`config.mk`:
```
export PLATFORM = ihp-sg13g2
export DESIGN_NAME = adc_data_input
export DESIGN_NICKNAME = d
export VERILOG_FILES = /design/src/rtl/adc_data_input.sv
export SDC_FILE = /design/constraint.sdc
export NUM_CORES = 1
export LEC_CHECK = 0
export BUFFER_PORTS_ARGS = -buffer_cell sg13g2_buf_2
export CAP_MARGIN = 30
export CORE_MARGIN = 20
export CORE_UTILIZATION = 58
export CTS_BUF_LIST = sg13g2_buf_4 sg13g2_buf_8 sg13g2_buf_16
export CTS_CLUSTER_SIZE = 7
export DETAILED_ROUTE_END_ITERATION = 8
export GPL_TIMING_DRIVEN = 0
export HOLD_SLACK_MARGIN = 0.06
export PLACE_DENSITY = 0.94
export SYNTH_ARGS = -nofsm -noshare
export SYNTH_HDL_FRONTEND = slang
export SYNTH_SLANG_ARGS = --single-unit
```
`constraint.sdc`:
```
create_clock -name MCLK -period 1.4 [get_ports MCLK]
set_clock_uncertainty 0.05 [all_clocks]
set_input_delay 0.07 -clock MCLK [delete_from_list [all_inputs] [get_ports MCLK]]
set_output_delay 0.07 -clock MCLK [all_outputs]
set_load 0.05 [all_outputs]
```
`src/rtl/adc_data_input.sv`:
```
// Multi-lane serial deserialiser for a sigma-delta ADC: each nDRDY falling edge
// starts a frame, every DOUT lane shifts FRAME_BITS bits MSB-first into its DATA word.
module adc_data_input #(
    parameter int LANES      = 4,
    parameter int FRAME_BITS = 64
) (
    input  logic                  MCLK,
    input  logic                  RST,
    input  logic                  nSYNC_IN,
    input  logic                  nDRDY,
    input  logic [LANES-1:0]      DOUT,
    output logic                  DATA_READY,
    output logic [FRAME_BITS-1:0] DATA [LANES-1:0]
);

    localparam int CW = (FRAME_BITS > 1) ? $clog2(FRAME_BITS) : 1;
    localparam logic [CW-1:0] LAST_BIT = CW'(FRAME_BITS - 1);

    typedef enum logic {
        IDLE,
        SHIFT
    } state_t;

    state_t                r_state;
    state_t                w_stateNext;
    logic [CW-1:0]         r_count;
    logic [CW-1:0]         w_countNext;
    logic                  r_ndrdyQ;
    logic                  r_ready;
    logic                  w_fall;
    logic                  w_shift;
    logic                  w_load;
    logic [FRAME_BITS-1:0] r_sreg [LANES-1:0];
    logic [FRAME_BITS-1:0] r_data [LANES-1:0];

    assign w_fall = ~nDRDY & r_ndrdyQ;

    // A falling edge mid-frame restarts the count; on the last bit it both
    // completes the frame and opens the next one.
    always_comb begin
        w_stateNext = r_state;
        w_countNext = r_count;
        w_shift     = 1'b0;
        w_load      = 1'b0;
        if (!nSYNC_IN) begin
            w_stateNext = IDLE;
            w_countNext = '0;
        end else begin
            case (r_state)
                IDLE: begin
                    if (w_fall) begin
                        w_stateNext = SHIFT;
                        w_countNext = '0;
                    end
                end
                SHIFT: begin
                    if (r_count == LAST_BIT) begin
                        w_shift     = 1'b1;
                        w_load      = 1'b1;
                        w_countNext = '0;
                        w_stateNext = w_fall ? SHIFT : IDLE;
                    end else if (w_fall) begin
                        w_countNext = '0;
                    end else begin
                        w_shift     = 1'b1;
                        w_countNext = r_count + CW'(1);
                    end
                end
                default: begin
                    w_stateNext = IDLE;
                    w_countNext = '0;
                end
            endcase
        end
    end

    always_ff @(posedge MCLK) begin
        if (RST) begin
            r_state  <= IDLE;
            r_count  <= '0;
            r_ndrdyQ <= 1'b0;
            r_ready  <= 1'b0;
            for (int i = 0; i < LANES; i++) begin
                r_sreg[i] <= '0;
                r_data[i] <= '0;
            end
        end else begin
            r_state  <= w_stateNext;
            r_count  <= w_countNext;
            r_ndrdyQ <= nDRDY;
            r_ready  <= w_load;
            for (int i = 0; i < LANES; i++) begin
                if (w_shift) begin
                    r_sreg[i] <= {r_sreg[i][FRAME_BITS-2:0], DOUT[i]};
                end
                if (w_load) begin
                    r_data[i] <= {r_sreg[i][FRAME_BITS-2:0], DOUT[i]};
                end
            end
        end
    end

    assign DATA_READY = r_ready;

    always_comb begin
        for (int i = 0; i < LANES; i++) begin
            DATA[i] = r_data[i];
        end
    end

endmodule

```
==> flow_summary.toml, run 1 <==
[global_routing]
antenna_found_initial = 0
grt_pass1_vias = 16000
grt-ovfl-total = 0
grt_use_total_pct = 11.5
grt_max_degree = 17
grt_pass1_wl_mm = 129

[synth]
syn_avg_cell_area_um2 = 25.0
synth.distinct_cells = 23
synthCells = 1692
ys_seq_area_share_pct = 59.8
synth_top_area_cell = "dfrbpq_1"
ys_ff_latch = 517
synth_area_um2 = 42300
synth_top_area_share_pct = 59.8
synth_flop_cell = "dfrbpq_1"
synth_area_leaders = "dfrbpq_1 (60%), mux2_1 (22%), nor2b_1 (11%)"
yosys_warnings = 1

[sta]
slew_headroom_pct = 88.0
setup_slack_ps = 7.54
setup_violations = 0
fin_crit_ps = 1390
drv_slew = 0
clock.fmax_mhz = 718
hold_violations = 0
min_period_over_period_pct = 99.5
tightest_slew_ps = 300
fanout_violations = 1

[worst_setup_path]
reg2reg_depth = 8
worst_setup_path_end_kind = "flop"
crit_top_cell = "buf_8"
cp_slowest_cell = "mux2_1"
crit_required_ps = 1630
cp_slowest_stage_delay_ps = 250
cp.arrival_ps = 1620
cp-start-kind = "flop"
worstPathMaxFanout = 8
crit_chain = "buf_8 -> and4_1 -> and2_1 -> buf_8 -> buf_8 -> buf_8 -> buf_2 -> mux2_1"
critical_path_class = "reg -> reg"

[finish]
antenna_cells = 0
drive_above_1_share_pct = 19.0
fin_area_um2 = 54300
area_growth_pct = 28.2
final_nets = 2692
nFillCells = 2352

[placed_design]
dpl_worst_slack_ps = -763
dp_hpwl_mm = 59.8
io_buffers = 263
gp_congestion = 0.559
placedInstanceArea_um2 = 49300

[worst_hold_path]
whs_path_depth = 5
hold_path.class = "in -> reg"

[cts]
insertion_delay_ps = 410
clk_path_buf_depth = 3
cts_tree = "built"
root_buffer = "buf_8"
clk_pin_slew_ps = 30
cts_buffers = 91
cts_max_level = 4
numClockSinks = 517

[pwr]
total_power_mw = 35.5
ir_worst_vdd_v = 0.00958
p_leak_nw = 1610
p_per_area_nw_per_um2 = 653

[drt]
wl_mm = 90.6
dr.pass1.iters = 5
wl_per_cell_um = 33.7
via_per_inst = 5.73
via_count = 15400
drcViolationCount = 0
drtIter0Drc = 1048
postRouteAntennaNets = 0

[floorplan]
start_util_pct = 59.3
ios = 265
coreArea_um2 = 71400
tap-cell-count = 0
dieArea_um2 = 96200
std_cell_rows = 70
die_x_um = 310
die_y_um = 310

[flow_run]
cap_violations = 0

[run_status]
outcome = "finished with violations"
violations = "fanout limit"
==> where the power goes <==
group          internal, mW  total [mW]  switching [mW]
Sequential             20.0        20.0        0.000875
Combinational         0.160       0.601           0.440
Clock                  10.0        14.8            4.83
Total                  30.2        35.5            5.27
==> cells in the final DEF, fill, tap and decap left out, drive strengths merged <==
master,n
xor2,2
nand2,2
nand2b,3
xnor2,2
and2,2
nand3,1
dlygate4sd3,6
and4,2
nor2b,514
or3,2
tiehi,517
a22oi,1
buf,596
nor2,4
nand4,2
dfrbpq,517
a21oi,3
mux2,508
o21ai,3
inv,2
==> area by class of cell <==
class	instances	area, um2	share of cell area, %
flip-flops and latches	517	25300	46.7
multi-input cells	1051	14200	26.1
clock buffers	97	4380	8.06
repair buffers	384	3830	7.06
tie cells	517	3750	6.91
plain buffers	121	2820	5.19
clock inverters	1	5.44	0.0100
inverters	1	5.44	0.0100
==> synth_stat cells, types with 2 or more instances <==
| cell type | count |
|---|---|
| xor2_1 | 2 |
| buf_16 | 40 |
| buf_2 | 24 |
| buf_1 | 31 |
| buf_8 | 20 |
| or3_1 | 2 |
| nor2b_1 | 514 |
| mux2_1 | 508 |
| and4_1 | 2 |
| dfrbpq_1 | 517 |
| buf_4 | 7 |
| nand2_1 | 2 |
| o21ai_1 | 3 |
| nand4_1 | 2 |
| nand2b_1 | 3 |
| a21oi_1 | 3 |
| xnor2_1 | 2 |
| nor2_1 | 4 |
| and2_1 | 2 |
==> state kept, by name (all words and copies together), names as in the netlist <==
name and flops:
DATA_READY 1, r_data 256, r_count 6, r_sreg 252
r_ndrdyQ 1, r_state 1
==> final timing paths <==
path / start / to / slack [ps]
worst max-delay path: r_state$_SDFF_PP0_ / r_data[1][49]$_SDFFCE_PN0P_ / 8
worst min-delay path: RST / r_data[2][26]$_SDFFCE_PN0P_ / 120
worst max register to register: r_state$_SDFF_PP0_ / r_data[1][49]$_SDFFCE_PN0P_ / 8
worst min register to register: r_ndrdyQ$_SDFF_PP0_ / r_state$_SDFF_PP0_ / 290
==> stage by stage <==
step | cells | hold WS, ps | util, % | setup TNS (ps)
after CTS | 2686 | 74.3 | 75.8 | 0
after global placement | 2471 | 184 | 67.9 | 0
after global routing | 2689 | 76.1 | 76.1 | -31.3
final | 2689 | 119 | 76.1 | 0
after detailed placement | 2578 | 193 | 69.0 | -140420
after floorplan | 2208 | 110 | - | 0
==> cells by family after synthesis <==
logic type	share of synthesized area [%]
AOI/OAI and AO/OA	0.154
buffers and inverters	6.70
muxes	21.8
xor gates and xnor gates	0.137
and+or+nand+nor	11.4
other	0.0171
DFF	59.8
==> critical path, delay by kind of cell, from the launching register on <==
kind	cells	cell delay, ps
AND/OR/NAND/NOR	2	260
flip-flops	1	180
buffers and inverters	5	510
multiplexers	1	250
==> per-layer routing <==
| metal | wire length (um) | vias up | part of all wire (%) | track usage [%] |
|---|---|---|---|---|
| Metal1 | - | 7549 | - | - |
| Metal2 | 51200 | 7408 | 57 | 30.8 |
| Metal3 | 35600 | 454 | 39 | 16.5 |
| Metal4 | 3710 | 5 | 4.1 | 0.391 |
| Metal5 | 43 | - | 0.047 | 0 |
==> timing repair <==
| item | in CTS | in global routing |
|---|---|---|
| setup buffers | 4 | 2 |
| hold buffers | 6 | 0 |
| hold endpoints to repair | 16 | 0 |
| pin swaps | 2 | 4 |
| endpoints found under the setup margin | 409 | 285 |
| resized for setup | 86 | 25 |
Power figures use the tool's default switching activity.
==> run 2: changes to the inputs <==
--- a/config.mk
+++ b/config.mk
@@ -15,6 +15,7 @@
 export GPL_TIMING_DRIVEN = 0
 export HOLD_SLACK_MARGIN = 0.06
 export PLACE_DENSITY = 0.94
+export RECOVER_POWER = 100
 export SYNTH_ARGS = -nofsm -noshare
 export SYNTH_HDL_FRONTEND = slang
 export SYNTH_SLANG_ARGS = --single-unit
==> flow_summary.toml, run 2 (synthesis gave the netlist of run 1 again) <==
[global_routing]
antenna_found_initial = 0
grt-ovfl-total = 0
grt_max_degree = 17
grt_pass1_vias = 16000
grt_use_total_pct = 11.5
grt_pass1_wl_mm = 129

[worst_hold_path]
hold_path.class = "in -> reg"

[cts]
numClockSinks = 517
root_buffer = "buf_8"
cts_max_level = 4
insertion_delay_ps = 420
cts_tree = "built"
cts_buffers = 91
clk_pin_slew_ps = 30
clk_path_buf_depth = 3

[drt]
via_count = 15500
via_per_inst = 5.76
drcViolationCount = 0
wl_mm = 90.3
postRouteAntennaNets = 0
wl_per_cell_um = 33.6
dr.pass1.iters = 5
drtIter0Drc = 990

[floorplan]
die_x_um = 310
dieArea_um2 = 96200
tap-cell-count = 0
std_cell_rows = 70
coreArea_um2 = 71400
die_y_um = 310
ios = 265
start_util_pct = 59.3

[sta]
clock.fmax_mhz = 719
setup_violations = 0
tightest_slew_ps = 302
fin_crit_ps = 1390
min_period_over_period_pct = 99.3
holdWs_ps = 142
slew_headroom_pct = 88.0
setup_slack_ps = 9.98
drv_slew = 0
fanout_violations = 1
hold_violations = 0

[placed_design]
place_inst = 2578
gp_congestion = 0.559
io_buffers = 263
dpl_worst_slack_ps = -763
dp_hpwl_mm = 59.8

[finish]
antenna_cells = 0
final_nets = 2692
registers.top_by_ff_count = "r_data"
area_growth_pct = 26.5
nFillCells = 2550
final_common_cell = "tiehi"
utilization_pct = 75.1
post_layout_nonfiller_instances = 2689
final_cell_mix = "tiehi (517), dfrbpq_1 (515), nor2b_1 (514)"
top_regs = "r_data (256), r_sreg (252), r_count (6)"
largest_register_ffs = 256
drive_above_1_share_pct = 9.19

[run_status]
violations = "fanout limit"
outcome = "finished with violations"

[worst_setup_path]
critical_path_class = "reg -> reg"
crit_required_ps = 1630
crit_chain = "buf_8 -> and4_1 -> and2_1 -> buf_8 -> buf_8 -> buf_8 -> buf_2 -> mux2_1"
cp.arrival_ps = 1620
cp-start-kind = "flop"
worstPathMaxFanout = 8
crit_top_cell = "buf_8"
worst_setup_path_end_kind = "flop"
cp_slowest_cell = "mux2_1"
cp_slowest_stage_delay_ps = 250

[pwr]
total_power_mw = 35.4
ir_worst_vdd_v = 0.0125
p_per_area_nw_per_um2 = 661
p_leak_nw = 1600

[flow_run]
cap_violations = 0
run 2: what timing repair did:
| action | in CTS | in global routing |
|---|---|---|
| resized for setup | 86 | 25 |
| setup buffers | 4 | 2 |
| pin swaps | 2 | 4 |
| hold buffers | 6 | 0 |
| endpoints found under the hold margin | 16 | 0 |
| setup endpoints to repair | 409 | 285 |
run 2: layout make-up:
| class | count | area (um2) | share of cell area [%] |
|---|---|---|---|
| Sequential cell | 517 | 25300 | 47.3 |
| Inverter | 1 | 5.44 | 0.0102 |
| Tie cell | 517 | 3750 | 7.00 |
| Buffer | 121 | 2640 | 4.93 |
| Clock buffer | 97 | 4380 | 8.17 |
| Clock inverter | 1 | 5.44 | 0.0102 |
| Timing Repair Buffer | 384 | 3280 | 6.13 |
| Multi-Input combinational cell | 1051 | 14200 | 26.5 |
run 2: critical path, delay by kind of cell, from the launching register on:
family,cells,cell delay (ps)
buffers and inverters,5,510
and+or+nand+nor,2,260
muxes,1,250
DFF,1,180
run 2: metrics by stage:
step | instance area [um2] | setup TNS [ps]
2_1_floorplan | 46100 | 0
4_1_cts | 54100 | 0
6_report | 53600 | 0
5_1_grt | 53600 | -31.2
3_5_place_dp | 49300 | -140420
3_3_place_gp | 48500 | 0
run 2: report_power, final:
| group | switching [mW] | internal [mW] |
|---|---|---|
| clock network | 4.82 | 10.0 |
| registers | 0.000867 | 20.0 |
| logic | 0.437 | 0.152 |
| total | 5.26 | 30.2 |
run 2: routing by layer:
layer	wire length, um	track usage, %	share of wire [%]	vias up
Metal5	6	0	0.0066	-
Metal4	4230	0.391	4.7	4
Metal3	35700	16.5	39	507
Metal2	50400	30.8	56	7429
Metal1	-	-	-	7548
run 2: final timing paths:
path | slack [ps] | endpoint | cells after the start | startpoint
setup / recovery | 10 | r_data[1][49]$_SDFFCE_PN0P_ | 8 | r_state$_SDFF_PP0_
hold / removal | 140 | r_sreg[1][3]$_SDFFCE_PN0P_ | 5 | RST
setup reg to reg | 10 | r_data[1][49]$_SDFFCE_PN0P_ | 8 | r_state$_SDFF_PP0_
hold reg to reg | 300 | r_state$_SDFF_PP0_ | 2 | r_ndrdyQ$_SDFF_PP0_
==> run 3: changes to the inputs <==
--- a/config.mk
+++ b/config.mk
@@ -7,6 +7,7 @@
 export LEC_CHECK = 0
 export BUFFER_PORTS_ARGS = -buffer_cell sg13g2_buf_2
 export CAP_MARGIN = 30
+export CORE_ASPECT_RATIO = 1.75
 export CORE_MARGIN = 20
 export CORE_UTILIZATION = 58
 export CTS_BUF_LIST = sg13g2_buf_4 sg13g2_buf_8 sg13g2_buf_16
==> flow_summary.toml, run 3 (synthesis gave the netlist of run 1 again) <==
[worst_setup_path]
crit_buf_inv = 5
worst_r2r_endpoint = "r_data[2][59]$_SDFFCE_PN0P_"
rr_startpoint = "r_state$_SDFF_PP0_"
critical_path_class = "reg -> reg"
cp_slowest_stage_delay_ps = 200
cp-start-kind = "flop"
worstPathMaxFanout = 8
worstSetupStartpoint = "r_state$_SDFF_PP0_"
crit_top_cell = "buf_8"
crit_required_ps = 1550
cp-endpoint = "r_data[2][59]$_SDFFCE_PN0P_"
crit_family = "buffers and inverters"
crit_chain = "buf_8 -> and4_1 -> and2_1 -> buf_8 -> buf_8 -> buf_1 -> buf_2 -> mux2_1"
cp_slowest_cell = "mux2_1"
path_depth = 8
reg2reg_depth = 8
r2r_slack_ps = 0.6
cp.arrival_ps = 1550
worst_setup_path_end_kind = "flop"

[pwr]
ir_worst_vdd_v = 0.00646
p_leak_nw = 1590
total_power_mw = 35.5
p_per_area_nw_per_um2 = 658

[finish]
drive_above_1_share_pct = 9.24
final_nets = 2699
fin_area_um2 = 54000
largest_register_ffs = 256
post_layout_nonfiller_instances = 2696
final_cell_mix = "tiehi (517), dfrbpq_1 (515), nor2b_1 (514)"
final_common_cell = "tiehi"
area_growth_pct = 27.4
registers.top_by_ff_count = "r_data"
top_regs = "r_data (256), r_sreg (252), r_count (6)"
antenna_cells = 0

[floorplan]
std_cell_rows = 93
start_util_pct = 59.1
tap-cell-count = 0
dieArea_um2 = 97100
die_x_um = 244
coreArea_um2 = 71700
ios = 265
die_y_um = 397

[sta]
clock.fmax_mhz = 715
fanout_violations = 1
hold_violations = 0
min_period_over_period_pct = 100
tightest_slew_ps = 309
drv_slew = 0
slew_headroom_pct = 87.7
fin_crit_ps = 1400
setup_slack_ps = 0.591
setup_tns_ps = 0
setup_violations = 0

[placed_design]
dpl_worst_slack_ps = -763
placedInstanceArea_um2 = 49300
place_inst = 2579
io_buffers = 263
dp_hpwl_mm = 60.6
gp_congestion = 0.536

[cts]
insertion_delay_ps = 330
numClockSinks = 517
cts_buffers = 91
cts_max_level = 4
clk_path_buf_depth = 3
cts_tree = "built"
clk_pin_slew_ps = 20
root_buffer = "buf_16"

[global_routing]
antenna_found_initial = 0
grt_pass1_wl_mm = 134
grt_pass1_vias = 16300
grt-ovfl-total = 0
grt_use_total_pct = 12.2
grt_max_degree = 17

[drt]
via_count = 15600
via_per_inst = 5.79
dr.pass1.iters = 5
wl_mm = 93.0
postRouteAntennaNets = 0
drcViolationCount = 0
wl_per_cell_um = 34.5
drtIter0Drc = 1141

[worst_hold_path]
hold_path.class = "in -> reg"

[run_status]
violations = "fanout limit"
outcome = "finished with violations"

[flow_run]
cap_violations = 0
run 3: cell types whose count changed in the layout (fill, tap and decap cells not counted), sizes merged:
cell	change
buf	+5
dlygate4sd3	+2
run 3: final cells by class:
type / count / area (um2)
sequential: 517 / 25300
fill: 2608 / 17800
multi-input combinational: 1051 / 14200
clock buffer: 97 / 4400
tie: 517 / 3750
timing repair buffer: 390 / 3460
buffer: 122 / 2820
clock inverter: 1 / 5.44
inverter: 1 / 5.44
run 3: worst min-delay path: cells and delay by family:
kind | cells | cell delay, ps
buffers and inverters | 2 | 190
and+or+nand+nor | 3 | 240
run 3: worst min path at each step:
stage / start / depth (start not counted) / end / slack [ps]
floorplan: nDRDY / 1 / r_ndrdyQ$_SDFF_PP0_ / 110
global placement: nDRDY / 2 / r_ndrdyQ$_SDFF_PP0_ / 180
detailed placement: nDRDY / 2 / r_ndrdyQ$_SDFF_PP0_ / 200
CTS: RST / 5 / r_data[1][24]$_SDFFCE_PN0P_ / 170
global route: nDRDY / 5 / r_count[3]$_SDFFE_PP0P_ / 160
finish: nDRDY / 5 / r_count[0]$_SDFFE_PP0P_ / 170
run 3: layer usage:
metal   track usage (%)  wire, um  vias to the layer above
Metal1                -         -                     7576
Metal2             33.0     53200                     7568
Metal5                0         2                        -
Metal4            0.826      4320                        2
Metal3             16.5     35400                      465
run 3: power breakdown:
group | switching, mW | internal (mW)
clock network | 4.83 | 10.0
logic | 0.450 | 0.165
registers | 0.000839 | 20.0
total | 5.28 | 30.2
run 3: what timing repair did:
action,in CTS,in global routing
hold buffers,8,0
gates cloned,0,0
setup buffers,1,9
hold endpoints to repair,10,0
gates resized for setup,80,37
endpoints found under the setup margin,380,247
pin swaps,2,1
run 3: stage by stage:
stage          utilization (%)  hold WS [ps]
3_5_place_dp              68.7           198
2_1_floorplan                -           110
6_report                  75.2           173
5_1_grt                   75.2           164
3_3_place_gp              67.6           184
4_1_cts                   75.5           168
